--- config.mk ---
export PLATFORM = asap7
export DESIGN_NAME = ofdm_rx_symbol_sequencer
export DESIGN_NICKNAME = d
export VERILOG_FILES = /design/src/rtl/ofdm_rx_seq_pkg.sv /design/src/rtl/ofdm_rx_strobe_counter.sv /design/src/rtl/ofdm_rx_symbol_sequencer.sv
export SDC_FILE = /design/constraint.sdc
export NUM_CORES = 1
export LEC_CHECK = 0
export BUFFER_PORTS_ARGS = -buffer_cell BUFx2_ASAP7_75t_R
export CELL_PAD_IN_SITES_DETAIL_PLACEMENT = 1
export CELL_PAD_IN_SITES_GLOBAL_PLACEMENT = 2
export CORE_UTILIZATION = 41
export CORNER = BC
export CTS_CLUSTER_DIAMETER = 40
export DETAILED_ROUTE_END_ITERATION = 8
export GPL_TIMING_DRIVEN = 1
export PLACE_DENSITY_LB_ADDON = 0.1
export SETUP_SLACK_MARGIN = 5.0
export SYNTH_ARGS = -nofsm -noshare
export SYNTH_HDL_FRONTEND = slang
export SYNTH_HIERARCHICAL = 1
export SYNTH_MINIMUM_KEEP_SIZE = 0
export SYNTH_SLANG_ARGS = --single-unit
--- constraint.sdc ---
# times in ps, capacitances in fF
create_clock -name sys_clk -period 540 [get_ports sys_clk]
set_input_delay 81 -clock sys_clk [delete_from_list [all_inputs] [get_ports sys_clk]]
set_output_delay 81 -clock sys_clk [all_outputs]
set_load 2 [all_outputs]
--- src/rtl/ofdm_rx_seq_pkg.sv ---
// Shared types and sizing helpers for the OFDM RX symbol sequencer.
package ofdm_rx_seq_pkg;

  typedef enum logic [2:0] {
    ST_IDLE   = 3'd0,
    ST_SEARCH = 3'd1,
    ST_ALIGN  = 3'd2,
    ST_GUARD  = 3'd3,
    ST_DATA   = 3'd4
  } seq_state_e;

  localparam int FRAME_CNT_W   = 16;
  localparam int OVERRUN_CNT_W = 8;

  // Width needed to hold the largest length loaded into the strobe counter.
  function automatic int cnt_width(input int guard_len, input int sym_len, input int offset_w);
    int m;
    m = guard_len;
    if (sym_len > m) m = sym_len;
    if ((1 << offset_w) > m) m = 1 << offset_w;
    return $clog2(m + 1);
  endfunction

endpackage

--- src/rtl/ofdm_rx_strobe_counter.sv ---
// Loadable down-counter that decrements once per sample strobe; tc_o marks
// the strobe that consumes the final remaining count.
module ofdm_rx_strobe_counter #(
  parameter int WIDTH = 7
) (
  input  logic             clk,
  input  logic             rst_n,
  input  logic             load_i,
  input  logic [WIDTH-1:0] load_val_i,
  input  logic             dec_i,
  output logic [WIDTH-1:0] count_o,
  output logic             tc_o
);

  logic [WIDTH-1:0] count_q, count_d;

  always_comb begin
    count_d = count_q;
    if (load_i) begin
      count_d = load_val_i;
    end else if (dec_i && (count_q != '0)) begin
      count_d = count_q - WIDTH'(1);
    end
  end

  always_ff @(posedge clk or negedge rst_n) begin
    if (!rst_n) begin
      count_q <= '0;
    end else begin
      count_q <= count_d;
    end
  end

  assign count_o = count_q;
  assign tc_o    = (count_q == WIDTH'(1));

endmodule

--- src/rtl/ofdm_rx_symbol_sequencer.sv ---
// OFDM RX timing controller: skips alignment offset and cyclic prefixes, gates
// useful samples into the FFT. Optional statistics via OFDM_RX_SEQUENCER_STATS_EN.
module ofdm_rx_symbol_sequencer
  import ofdm_rx_seq_pkg::*;
#(
  parameter int symbol_length_g     = 64,
  parameter int guard_length_g      = 16,
  parameter int symbols_per_frame_g = 12,
  parameter int offset_width_g      = 5
) (
  input  logic                               sys_clk,
  input  logic                               sys_rstn,
  input  logic                               sys_init_i,
  input  logic                               rx_data_valid_i,
  input  logic                               coarse_found_i,
  input  logic [offset_width_g-1:0]          coarse_offset_i,
  input  logic                               fft_busy_i,
  output logic                               sym_valid_o,
  output logic [$clog2(symbol_length_g)-1:0] sym_idx_o,
  output logic                               sym_start_o,
  output logic                               sym_end_o,
  output logic                               frame_done_o,
  output logic                               overrun_o,
  output logic [2:0]                         state_o
`ifdef OFDM_RX_SEQUENCER_STATS_EN
  ,
  output logic [FRAME_CNT_W-1:0]             frame_cnt_o,
  output logic [OVERRUN_CNT_W-1:0]           overrun_cnt_o
`endif
);

  localparam int IDX_W  = $clog2(symbol_length_g);
  localparam int CNT_W  = cnt_width(guard_length_g, symbol_length_g, offset_width_g);
  localparam int SCNT_W = $clog2(symbols_per_frame_g) + 1;
  localparam logic [CNT_W-1:0]  SYM_LEN_C   = CNT_W'(symbol_length_g);
  localparam logic [CNT_W-1:0]  GUARD_LEN_C = CNT_W'(guard_length_g);
  localparam logic [SCNT_W-1:0] LAST_SYM_C  = SCNT_W'(symbols_per_frame_g - 1);

  seq_state_e        state_q, state_d;
  logic [SCNT_W-1:0] sym_cnt_q, sym_cnt_d;
  logic              overrun_q, overrun_d;
  logic              valid_q, valid_d;
  logic [IDX_W-1:0]  idx_q, idx_d;
  logic              start_q, start_d;
  logic              end_q, end_d;
  logic              done_q, done_d;

  logic              cnt_load, cnt_dec, cnt_tc;
  logic [CNT_W-1:0]  cnt_load_val, cnt_value;
  logic              first_data_strobe;

  ofdm_rx_strobe_counter #(.WIDTH(CNT_W)) u_strobe_cnt (
    .clk        (sys_clk),
    .rst_n      (sys_rstn),
    .load_i     (cnt_load),
    .load_val_i (cnt_load_val),
    .dec_i      (cnt_dec),
    .count_o    (cnt_value),
    .tc_o       (cnt_tc)
  );

  // A full count in DATA means no sample of this symbol has been gated yet.
  assign first_data_strobe = (state_q == ST_DATA) && rx_data_valid_i && !sys_init_i &&
                             (cnt_value == SYM_LEN_C);

  always_comb begin
    state_d      = state_q;
    sym_cnt_d    = sym_cnt_q;
    overrun_d    = overrun_q;
    valid_d      = 1'b0;
    idx_d        = idx_q;
    start_d      = 1'b0;
    end_d        = 1'b0;
    done_d       = 1'b0;
    cnt_load     = 1'b0;
    cnt_load_val = '0;
    cnt_dec      = 1'b0;

    if (sys_init_i) begin
      state_d   = ST_SEARCH;
      sym_cnt_d = '0;
      overrun_d = 1'b0;
      idx_d     = '0;
      cnt_load  = 1'b1;
    end else if (rx_data_valid_i) begin
      unique case (state_q)
        ST_SEARCH: begin
          if (coarse_found_i) begin
            cnt_load = 1'b1;
            if (coarse_offset_i == '0) begin
              state_d      = ST_GUARD;
              cnt_load_val = GUARD_LEN_C;
            end else begin
              state_d      = ST_ALIGN;
              cnt_load_val = CNT_W'(coarse_offset_i);
            end
          end
        end
        ST_ALIGN, ST_GUARD: begin
          if (cnt_tc) begin
            state_d      = (state_q == ST_ALIGN) ? ST_GUARD : ST_DATA;
            cnt_load     = 1'b1;
            cnt_load_val = (state_q == ST_ALIGN) ? GUARD_LEN_C : SYM_LEN_C;
          end else begin
            cnt_dec = 1'b1;
          end
        end
        ST_DATA: begin
          if (first_data_strobe && fft_busy_i) begin
            state_d   = ST_SEARCH;
            overrun_d = 1'b1;
            sym_cnt_d = '0;
            cnt_load  = 1'b1;
          end else begin
            valid_d = 1'b1;
            idx_d   = IDX_W'(SYM_LEN_C - cnt_value);
            start_d = first_data_strobe;
            if (cnt_tc) begin
              end_d    = 1'b1;
              cnt_load = 1'b1;
              if (sym_cnt_q == LAST_SYM_C) begin
                done_d    = 1'b1;
                sym_cnt_d = '0;
                state_d   = ST_SEARCH;
              end else begin
                sym_cnt_d    = sym_cnt_q + SCNT_W'(1);
                state_d      = ST_GUARD;
                cnt_load_val = GUARD_LEN_C;
              end
            end else begin
              cnt_dec = 1'b1;
            end
          end
        end
        default: ;
      endcase
    end
  end

  always_ff @(posedge sys_clk or negedge sys_rstn) begin
    if (!sys_rstn) begin
      state_q   <= ST_IDLE;
      sym_cnt_q <= '0;
      overrun_q <= 1'b0;
      valid_q   <= 1'b0;
      idx_q     <= '0;
      start_q   <= 1'b0;
      end_q     <= 1'b0;
      done_q    <= 1'b0;
    end else begin
      state_q   <= state_d;
      sym_cnt_q <= sym_cnt_d;
      overrun_q <= overrun_d;
      valid_q   <= valid_d;
      idx_q     <= idx_d;
      start_q   <= start_d;
      end_q     <= end_d;
      done_q    <= done_d;
    end
  end

  assign sym_valid_o  = valid_q;
  assign sym_idx_o    = idx_q;
  assign sym_start_o  = start_q;
  assign sym_end_o    = end_q;
  assign frame_done_o = done_q;
  assign overrun_o    = overrun_q;
  assign state_o      = state_q;

`ifdef OFDM_RX_SEQUENCER_STATS_EN
  logic [FRAME_CNT_W-1:0]   frame_cnt_q;
  logic [OVERRUN_CNT_W-1:0] overrun_cnt_q;

  // Statistics survive sys_init_i; only the hardware reset clears them.
  always_ff @(posedge sys_clk or negedge sys_rstn) begin
    if (!sys_rstn) begin
      frame_cnt_q   <= '0;
      overrun_cnt_q <= '0;
    end else begin
      if (done_d && (frame_cnt_q != '1)) begin
        frame_cnt_q <= frame_cnt_q + FRAME_CNT_W'(1);
      end
      if (first_data_strobe && fft_busy_i && (overrun_cnt_q != '1)) begin
        overrun_cnt_q <= overrun_cnt_q + OVERRUN_CNT_W'(1);
      end
    end
  end

  assign frame_cnt_o   = frame_cnt_q;
  assign overrun_cnt_o = overrun_cnt_q;
`endif

endmodule

==> impl_metrics.tcl, run 1 <==
set metrics [dict create \
    p_leak_nw 14.12 \
    total_power_mw 0.2888 \
    drive_above_1_share 0.2582 \
    worst-path-buf-inv 3 \
    ys_seq_area_frac 0.3869 \
    final_util 0.4970 \
    first_pass_iters 3 \
    rsz0062_at_grt "no" \
    critPathRequiredTime_ps 567 \
    dp_hpwl_um 389.1 \
    max_slew_margin 0.7305 \
    cts.htree.levels 1 \
    worst_path_max_delay_cell "DFFASRHQNx1" \
    std_cell_rows 28 \
    drtIter0Drc 54 \
    cts_buffers 3 \
    hp-class "reg2reg" \
    syn_inst 201 \
    max_freq_ghz 3.075 \
    wl_per_cell_um 1.663 \
    grt-ovfl-total 0 \
    route.m4.wl_um 39 \
    core_area_um2 59.19 \
    irDropWorstVdd_uv 1584 \
    reg2reg_slack_ps 215 \
    antenna_left 0 \
    initial_utilization 0.4303 \
    worstPathArrival_ps 352 \
    path_cells "INVx1 -> OR4x2 -> OR5x1 -> AOI22x1 -> NOR2x1 -> INVx1 -> INVx1 -> OA21x2 -> AOI22x1" \
    crit_type "reg2reg" \
    hold_violations 0 \
    grt_max_degree 27 \
    synth_area_leader_cell "DFFASRHQNx1" \
    clock_power_share 0.113 \
    die_width_um 9.881 \
    clock_skew_ps 4.162 \
    yosys-top-cells-area "DFFASRHQNx1, AND3x1, AO21x1" \
    cts_hold_buf 0 \
    cts_setup_buffers 0 \
    vias 1885 \
    yosysUniqueCellTypes 35 \
    ctsResizeCount 0 \
    cts_tree "built" \
    m2Wirelength_um 233 \
    cts-root-buf "BUFx2" \
    internal_power_mw 0.1613 \
    pre_cts_ws_ps 216.6 \
    finalSetupViolations 0 \
    fin_crit_sh 0.6022 \
    startpoint_type "flop" \
    p_sw_frac 0.4413 \
    setup_slack_ps 214.8 \
    outcome "finished, final reports clean" \
    max_stage_delay_ps 62 \
    gp_congestion 0.5100 \
    fin_nets 256 \
    clk_pin_slew_ps 35 \
    synth.avg_cell_area_um2 0.1267 \
    synth_seq_cells 26 \
    totalWireLength_um 499 \
    tns_ps 0 \
    p_sw_mw 0.1274 \
    drv_cap 0 \
    crit_fanout 8 \
    yosys.area.top_type_share 0.3869 \
    fin_crit_ps 325.2 \
    die_area_um2 97.63 \
    port_buffers 24 \
    grt_use_total 0.06221 \
    placed_area_um2 29.13 \
    route.detailed.drc 0 \
    yosys_warnings 33 \
    area_growth_pct 15.51 \
    final_area_um2 29.42 \
    grt_pass1_wl_um 802 \
    path_delay_family "simple AND/OR/NAND/NOR gates" \
    cts.sinks 26 \
    cpMostUsedCell "INVx1" \
    syn_area_um2 25.47 \
    clockBufferDepth 2 \
    combPwrFrac 0.522 \
    n_antenna_cell 0 \
    worstMarginPinSlew_ps 86.24 \
    via_per_inst 6.283 \
    first_global_vias 1711 \
    wl_m3_um 221 \
    power.density_mw_per_mm2 9815 \
    fp.dieH_um 9.881 \
    end_kind "flop" \
    drv_slew 0 \
    pwr-share-seq 0.365 \
    io_pins 25 \
    clk_latency_ps 39 \
]
[cells by family after synthesis]
family | count (synthesis) | synth area share
buffers and inverters | 43 | 0.08930
XOR/XNOR | 3 | 0.01889
AO/OA/AOI/OAI | 48 | 0.2147
flip-flops | 26 | 0.3869
AND/OR/NAND/NOR | 78 | 0.2851
other | 3 | 0.005152
[sequential cells by signal (all words and copies together) (netlist names), 3 cells and up]
name / count
state_o: 3
u_strobe_cnt/count_o: 7
sym_cnt_q: 5
sym_idx_o: 6
[layout make-up]
| cell class | count | area, um2 |
|---|---|---|
| Inverter | 34 | 1.502 |
| Fill cell | 437 | 29.77 |
| Multi-Input combinational cell | 129 | 13.21 |
| Tie cell | 27 | 1.181 |
| Timing Repair Buffer | 24 | 1.750 |
| Tap cell | 56 | 1.633 |
| Clock buffer | 3 | 0.2187 |
| Clock inverter | 1 | 0.07290 |
| Sequential cell | 26 | 9.856 |
[power by group through the flow]
| stage | logic, mW | registers (mW) | clock network (mW) |
|---|---|---|---|
| global placement | 0.151 | 0.107 | 0 |
| floorplan | 0.135 | 0.100 | 0 |
| CTS | 0.152 | 0.105 | 0.0327 |
| global route | 0.158 | 0.107 | 0.0346 |
| detailed placement | 0.151 | 0.107 | 0 |
| finish | 0.151 | 0.105 | 0.0326 |
[per-stage QoR]
step	instances	hold slack, ps
finish	300	39.06
global route	300	40.30
CTS	300	39.35
detailed placement	296	38.46
global placement	296	38.18
floorplan	225	36.87
[final timing paths]
| path | from | end | cells after the start |
|---|---|---|---|
| setup / recovery | u_strobe_cnt/count_o[0] | u_strobe_cnt/count_o[0] | 9 |
| hold / removal | overrun_o | overrun_o | 1 |
| setup reg to reg | u_strobe_cnt/count_o[0] | u_strobe_cnt/count_o[0] | 9 |
| hold reg to reg | overrun_o | overrun_o | 1 |
| max in group asynchronous | sys_rstn | state_o[0] | 1 |
| min in group asynchronous | sys_rstn | sym_idx_o[2] | 1 |
[cell usage in the layout, fill, tap and decap left out, types with 2 or more instances in the layout]
| cell | n |
|---|---|
| INVx1 | 33 |
| BUFx2 | 27 |
| DFFASRHQNx1 | 26 |
| TIEHIx1 | 26 |
| AND3x1 | 20 |
| AO21x1 | 20 |
| NOR2x1 | 16 |
| OR3x1 | 7 |
| AND2x2 | 6 |
| AND4x1 | 6 |
| NAND2x1 | 6 |
| OR2x2 | 6 |
| OA21x2 | 6 |
| AO32x1 | 4 |
| OR5x1 | 3 |
| AOI21x1 | 3 |
| AND4x2 | 3 |
| OAI21x1 | 3 |
| OA31x2 | 3 |
| OR4x2 | 2 |
| XNOR2x2 | 2 |
| OA211x2 | 2 |
| AOI22x1 | 2 |
| AO221x1 | 2 |
[synthesized netlist by cell type]
library cell,number
XOR2x2,1
OR4x2,2
BUFx2,5
OAI21x1,3
BUFx6f,1
TIELOx1,1
OR4x1,1
OR2x2,6
NAND3x1,1
OA22x2,1
OR3x1,7
AOI22x1,2
OR5x1,3
AOI21x1,3
AO22x2,1
AO32x1,4
NOR2x1,16
TIEHIx1,2
OA211x2,2
AND4x1,6
OA21x2,6
OR2x4,1
INVx2,1
BUFx3,3
AO21x1,20
AND4x2,3
AO221x1,2
AOI211x1,1
DFFASRHQNx1,26
INVx1,33
OA31x2,3
NAND2x1,6
XNOR2x2,2
AND3x1,20
AND2x2,6
[layer usage]
metal	vias to the layer above	global-route usage	part of all wire
M6	0	0	0
M2	1062	0.1587	0.47
M3	72	0.1134	0.44
M7	-	0	0
M1	746	-	-
M5	0	0.01206	0.0080
M4	5	0.01984	0.078
No activity file was read; power rests on OpenSTA's default activity.
==> run 2, diff against run 1 <==
--- a/config.mk
+++ b/config.mk
@@ -8,7 +8,7 @@
 export BUFFER_PORTS_ARGS = -buffer_cell BUFx2_ASAP7_75t_R
 export CELL_PAD_IN_SITES_DETAIL_PLACEMENT = 1
 export CELL_PAD_IN_SITES_GLOBAL_PLACEMENT = 2
-export CORE_UTILIZATION = 41
+export CORE_UTILIZATION = 34
 export CORNER = BC
 export CTS_CLUSTER_DIAMETER = 40
 export DETAILED_ROUTE_END_ITERATION = 8
==> constraint.sdc (replaced) <==
# times in ps, capacitances in fF
create_clock -name sys_clk -period 269 [get_ports sys_clk]
set_input_delay 40.35 -clock sys_clk [delete_from_list [all_inputs] [get_ports sys_clk]]
set_output_delay 40.35 -clock sys_clk [all_outputs]
set_load 2 [all_outputs]
==> impl_metrics.tcl, run 2 (same netlist as run 1, synthesis figures left out) <==
set metrics [dict create \
    outcome "finished, final reports clean" \
    vias 1981 \
    irDropWorstVdd_uv 4373 \
    fp.dieH_um 10.66 \
    max_slew_margin 0.7219 \
    internal_power_mw 0.3721 \
    wl_per_cell_um 1.693 \
    busiest_layer "M2" \
    tns_ps 0 \
    worstMarginPinSlew_ps 88.99 \
    dp_hpwl_um 423.9 \
    route.detailed.drc 0 \
    die_area_um2 113.5 \
    fin_crit_ps 254.8 \
    via_per_inst 6.133 \
    final_common_cell "INVx1" \
    grt-ovfl-total 0 \
    hold_violations 0 \
    max_freq_ghz 3.925 \
    crit_type "reg2reg" \
    placedCellCount 317 \
    totalWireLength_um 547 \
    first_global_vias 1877 \
    use_m2 0.1364 \
    cts_tree "built" \
    p_leak_nw 15.63 \
    startpoint_type "flop" \
    worstPathArrival_ps 281 \
    p_sw_mw 0.2743 \
    cts-root-buf "BUFx2" \
    pre_cts_ws_ps 5.662 \
    n_antenna_cell 0 \
    clk_pin_slew_ps 36 \
    port_buffers 24 \
    clk_latency_ps 39 \
    fin_crit_sh 0.9470 \
    finalSetupViolations 0 \
    first_pass_iters 3 \
    area_growth_pct 22.61 \
    io_pins 25 \
    clock_power_share 0.102 \
    clockBufferDepth 2 \
    grt_max_degree 27 \
    rsz0062_at_grt "no" \
    hp-class "in2reg" \
    gp_congestion 0.5337 \
    drv_slew 0 \
    crit_fanout 7 \
    nFillCells 515 \
    largest_reg_flops 7 \
    drv_cap 0 \
    initial_utilization 0.3544 \
    m4_usage 0.01370 \
    setup_slack_ps 14.25 \
    p_sw_frac 0.4244 \
    grt_use_m3 0.1297 \
    end_kind "flop" \
    final_cell_mix "INVx1, BUFx2, DFFASRHQNx1, TIEHIx1, AO21x1" \
    core_area_um2 71.86 \
    cts.sinks 26 \
    critPathRequiredTime_ps 295 \
    fin_nets 273 \
    combPwrFrac 0.605 \
    cts.htree.levels 1 \
    grt_use_total 0.06107 \
    cts_buffers 3 \
    pwr-share-seq 0.293 \
    std_cell_rows 31 \
    drtIter0Drc 26 \
    die_width_um 10.66 \
    drive_above_1_share 0.3257 \
    layoutNonFillerInstCount 323 \
    antenna_left 0 \
    grt_pass1_wl_um 875 \
    clock_skew_ps 3.938 \
    power.density_mw_per_mm2 20700 \
]
-- run 2: worst paths after layout --
kind                                          from                      end  slack, ps  depth (start not counted)
setup / recovery           u_strobe_cnt/count_o[1]  u_strobe_cnt/count_o[2]         14                          9
hold / removal                          fft_busy_i              sym_start_o          6                          2
setup reg to reg           u_strobe_cnt/count_o[1]  u_strobe_cnt/count_o[2]         14                          9
hold reg to reg                          overrun_o                overrun_o         39                          1
max in group asynchronous                 sys_rstn                overrun_o        238                          1
min in group asynchronous                 sys_rstn  u_strobe_cnt/count_o[5]          8                          1
-- run 2: metrics by stage --
step | util | area, um2 | hold WS (ps) | power (mW)
floorplan | - | 26.65 | 23.45 | 0.4765
global placement | 0.4269 | 30.68 | 38.13 | 0.5773
detailed placement | 0.4269 | 30.68 | 38.20 | 0.5751
CTS | 0.4317 | 31.03 | 3.729 | 0.6431
global route | 0.4346 | 31.23 | 2.437 | 0.6750
finish | 0.4346 | 31.23 | 5.727 | 0.6464
-- run 2: per-layer routing --
metal / share of wire / wire (um)
M2: 0.41 / 227
M3: 0.51 / 279
M4: 0.049 / 27
M5: 0.024 / 13
M6: 0 / 0
M7: 0 / 0
-- run 2: final cells by class --
| class | instances | area (um2) | area share |
|---|---|---|---|
| Tap cell | 62 | 1.808 | 0.05789 |
| Clock buffer | 3 | 0.2187 | 0.007003 |
| Clock inverter | 1 | 0.07290 | 0.002334 |
| Multi-Input combinational cell | 129 | 13.30 | 0.4258 |
| Timing Repair Buffer | 41 | 3.237 | 0.1036 |
| Inverter | 34 | 1.560 | 0.04995 |
| Sequential cell | 26 | 9.856 | 0.3156 |
| Tie cell | 27 | 1.181 | 0.03782 |
-- run 2: worst max-delay path, cell delays in order (launching register included) --
cell and delay, ps:
DFFASRHQNx1 49, BUFx3 18, AND3x1 22, AND3x2 32, AND3x1 20, OA21x2 19, NOR2x1 13, INVx1 17
BUFx3 23, OA31x2 24
-- run 2: power by group through the flow --
| stage | logic (mW) | registers [mW] | clock network [mW] |
|---|---|---|---|
| after floorplan | 0.274 | 0.202 | 0 |
| final | 0.391 | 0.189 | 0.0661 |
| after global placement | 0.380 | 0.197 | 0 |
| after global routing | 0.409 | 0.193 | 0.0727 |
| after CTS | 0.381 | 0.193 | 0.0691 |
| after detailed placement | 0.378 | 0.197 | 0 |
-- run 2: what timing repair did --
item                                    in CTS  in global routing
setup buffers                                0                  2
endpoints found under the setup margin       4                  6
pin swaps                                    0                  1
gates resized for setup                      1                  2
hold buffers                                 0                  0
==> run 3, diff against run 2 <==
--- a/config.mk
+++ b/config.mk
@@ -8,6 +8,7 @@
 export BUFFER_PORTS_ARGS = -buffer_cell BUFx2_ASAP7_75t_R
 export CELL_PAD_IN_SITES_DETAIL_PLACEMENT = 1
 export CELL_PAD_IN_SITES_GLOBAL_PLACEMENT = 2
+export CORE_MARGIN = 2
 export CORE_UTILIZATION = 34
 export CORNER = BC
 export CTS_CLUSTER_DIAMETER = 40
==> impl_metrics.tcl, run 3 (same netlist as run 1, synthesis figures left out) <==
set metrics [dict create \
    outcome "finished, final reports clean" \
    drtIter0Drc 50 \
    cts_hold_buf 0 \
    n_antenna_cell 0 \
    cts_buffers 3 \
    gp_congestion 0.5485 \
    totalWireLength_um 566 \
    route.detailed.drc 0 \
    cts-root-buf "BUFx2" \
    io_pins 25 \
    setup_slack_ps 14.71 \
    core_area_um2 71.86 \
    worstMarginPinSlew_ps 86.25 \
    grt-ovfl-total 0 \
    worstPathArrival_ps 283 \
    fin_crit_sh 0.9453 \
    largest_reg_flops 7 \
    power.density_mw_per_mm2 20950 \
    final_cell_mix "INVx1, BUFx2, DFFASRHQNx1, TIEHIx1, AO21x1" \
    port_buffers 24 \
    final_common_cell "INVx1" \
    drv_cap 0 \
    irDropWorstVdd_uv 3400 \
    reg2reg_slack_ps 15 \
    finalSetupViolations 0 \
    clk_latency_ps 38 \
    pre_cts_ws_ps -7.608 \
    first_pass_iters 4 \
    std_cell_rows 31 \
    placed_area_um2 30.68 \
    p_leak_nw 15.65 \
    clk_pin_slew_ps 34 \
    wl_per_cell_um 1.758 \
    hp-class "in2reg" \
    dp_hpwl_um 447 \
    grt_pass1_wl_um 914 \
    hold_violations 0 \
    die_width_um 12.66 \
    drive_above_1_share 0.3192 \
    crit_fanout 9 \
    end_kind "flop" \
    clock_skew_ps 3.170 \
    critPathRequiredTime_ps 298 \
    first_global_vias 1931 \
    grt_max_degree 27 \
    via_per_inst 6.171 \
    max_freq_ghz 3.933 \
    fp.dieH_um 12.66 \
    final_area_um2 31.23 \
    drv_slew 0 \
    fin_crit_ps 254.3 \
    hold_ws_ps 5.872 \
    die_area_um2 160.1 \
    rsz0062_at_grt "no" \
    antenna_left 0 \
    initial_utilization 0.3544 \
    cts_tree "built" \
    area_growth_pct 22.61 \
    nFillCells 498 \
    vias 1987 \
    crit_type "reg2reg" \
    grt_use_total 0.04287 \
    fin_nets 272 \
    cts.htree.levels 1 \
    clockBufferDepth 2 \
    max_slew_margin 0.7305 \
    startpoint_type "flop" \
    cts.sinks 26 \
]
## run 3: cell types whose count changed in the layout (fill, tap and decap cells not counted), sizes merged
| cell | change |
|---|---|
| INV | -1 |
## run 3: report_power, final
group / internal (mW) / switching [mW] / leakage, nW
sequential: 0.159 / 0.0337 / 2.77
combinational: 0.193 / 0.190 / 12.6
clock: 0.0322 / 0.0463 / 0.283
total: 0.384 / 0.270 / 15.6
## run 3: cell type report
cell class / count / area, um2 / area share
multi-input combinational: 129 / 13.28 / 0.4253
sequential: 26 / 9.856 / 0.3156
timing repair buffer: 40 / 3.149 / 0.1008
tap: 62 / 1.808 / 0.05789
inverter: 34 / 1.560 / 0.04995
tie: 27 / 1.181 / 0.03782
clock buffer: 4 / 0.3937 / 0.01261
## run 3: path summary, 6_finish.rpt
| check | startpoint | end | cells after the start |
|---|---|---|---|
| min reg2reg | overrun_o | overrun_o | 1 |
| min | fft_busy_i | sym_start_o | 2 |
| min in group asynchronous | sys_rstn | sym_idx_o[3] | 1 |
| max in group asynchronous | sys_rstn | state_o[0] | 1 |
| max | u_strobe_cnt/count_o[2] | u_strobe_cnt/count_o[2] | 9 |
| max reg2reg | u_strobe_cnt/count_o[2] | u_strobe_cnt/count_o[2] | 9 |
## run 3: layer usage
layer	global-route usage	wire length, um	share of wire	up-vias
M7	0	0	0	-
M6	0	0	0	0
M5	0.01325	18	0.032	0
M4	0.01317	26	0.046	21
M3	0.09079	287	0.51	67
M2	0.08980	234	0.41	1121
M1	-	-	-	778
## run 3: what timing repair did
action / in CTS / in global routing
setup buffers: 1 / 0
hold endpoints to repair: 0 / 0
pin swaps: 0 / 1
resized for setup: 1 / 1
setup endpoints to repair: 6 / 6
## run 3: critical path, stage by stage, from the launching register on
cell and delay (ps):
DFFASRHQNx1 51, INVx1 15, OR4x2 31, OR5x1 38, AND3x1 23, AOI21x1 16
NOR2x2 18, AND3x1 21, NOR2x1 10, OA31x2 19
## run 3: stage by stage
stage | total power [mW] | TNS, ps | util | std cells
final | 0.6542 | 0 | 0.4346 | 322
after global routing | 0.6829 | 0 | 0.4346 | 322
after CTS | 0.6602 | 0 | 0.4344 | 322
after detailed placement | 0.5765 | -28.76 | 0.4269 | 317
after global placement | 0.5776 | -15.30 | 0.4269 | 317
after floorplan | 0.4765 | -42.25 | - | 225
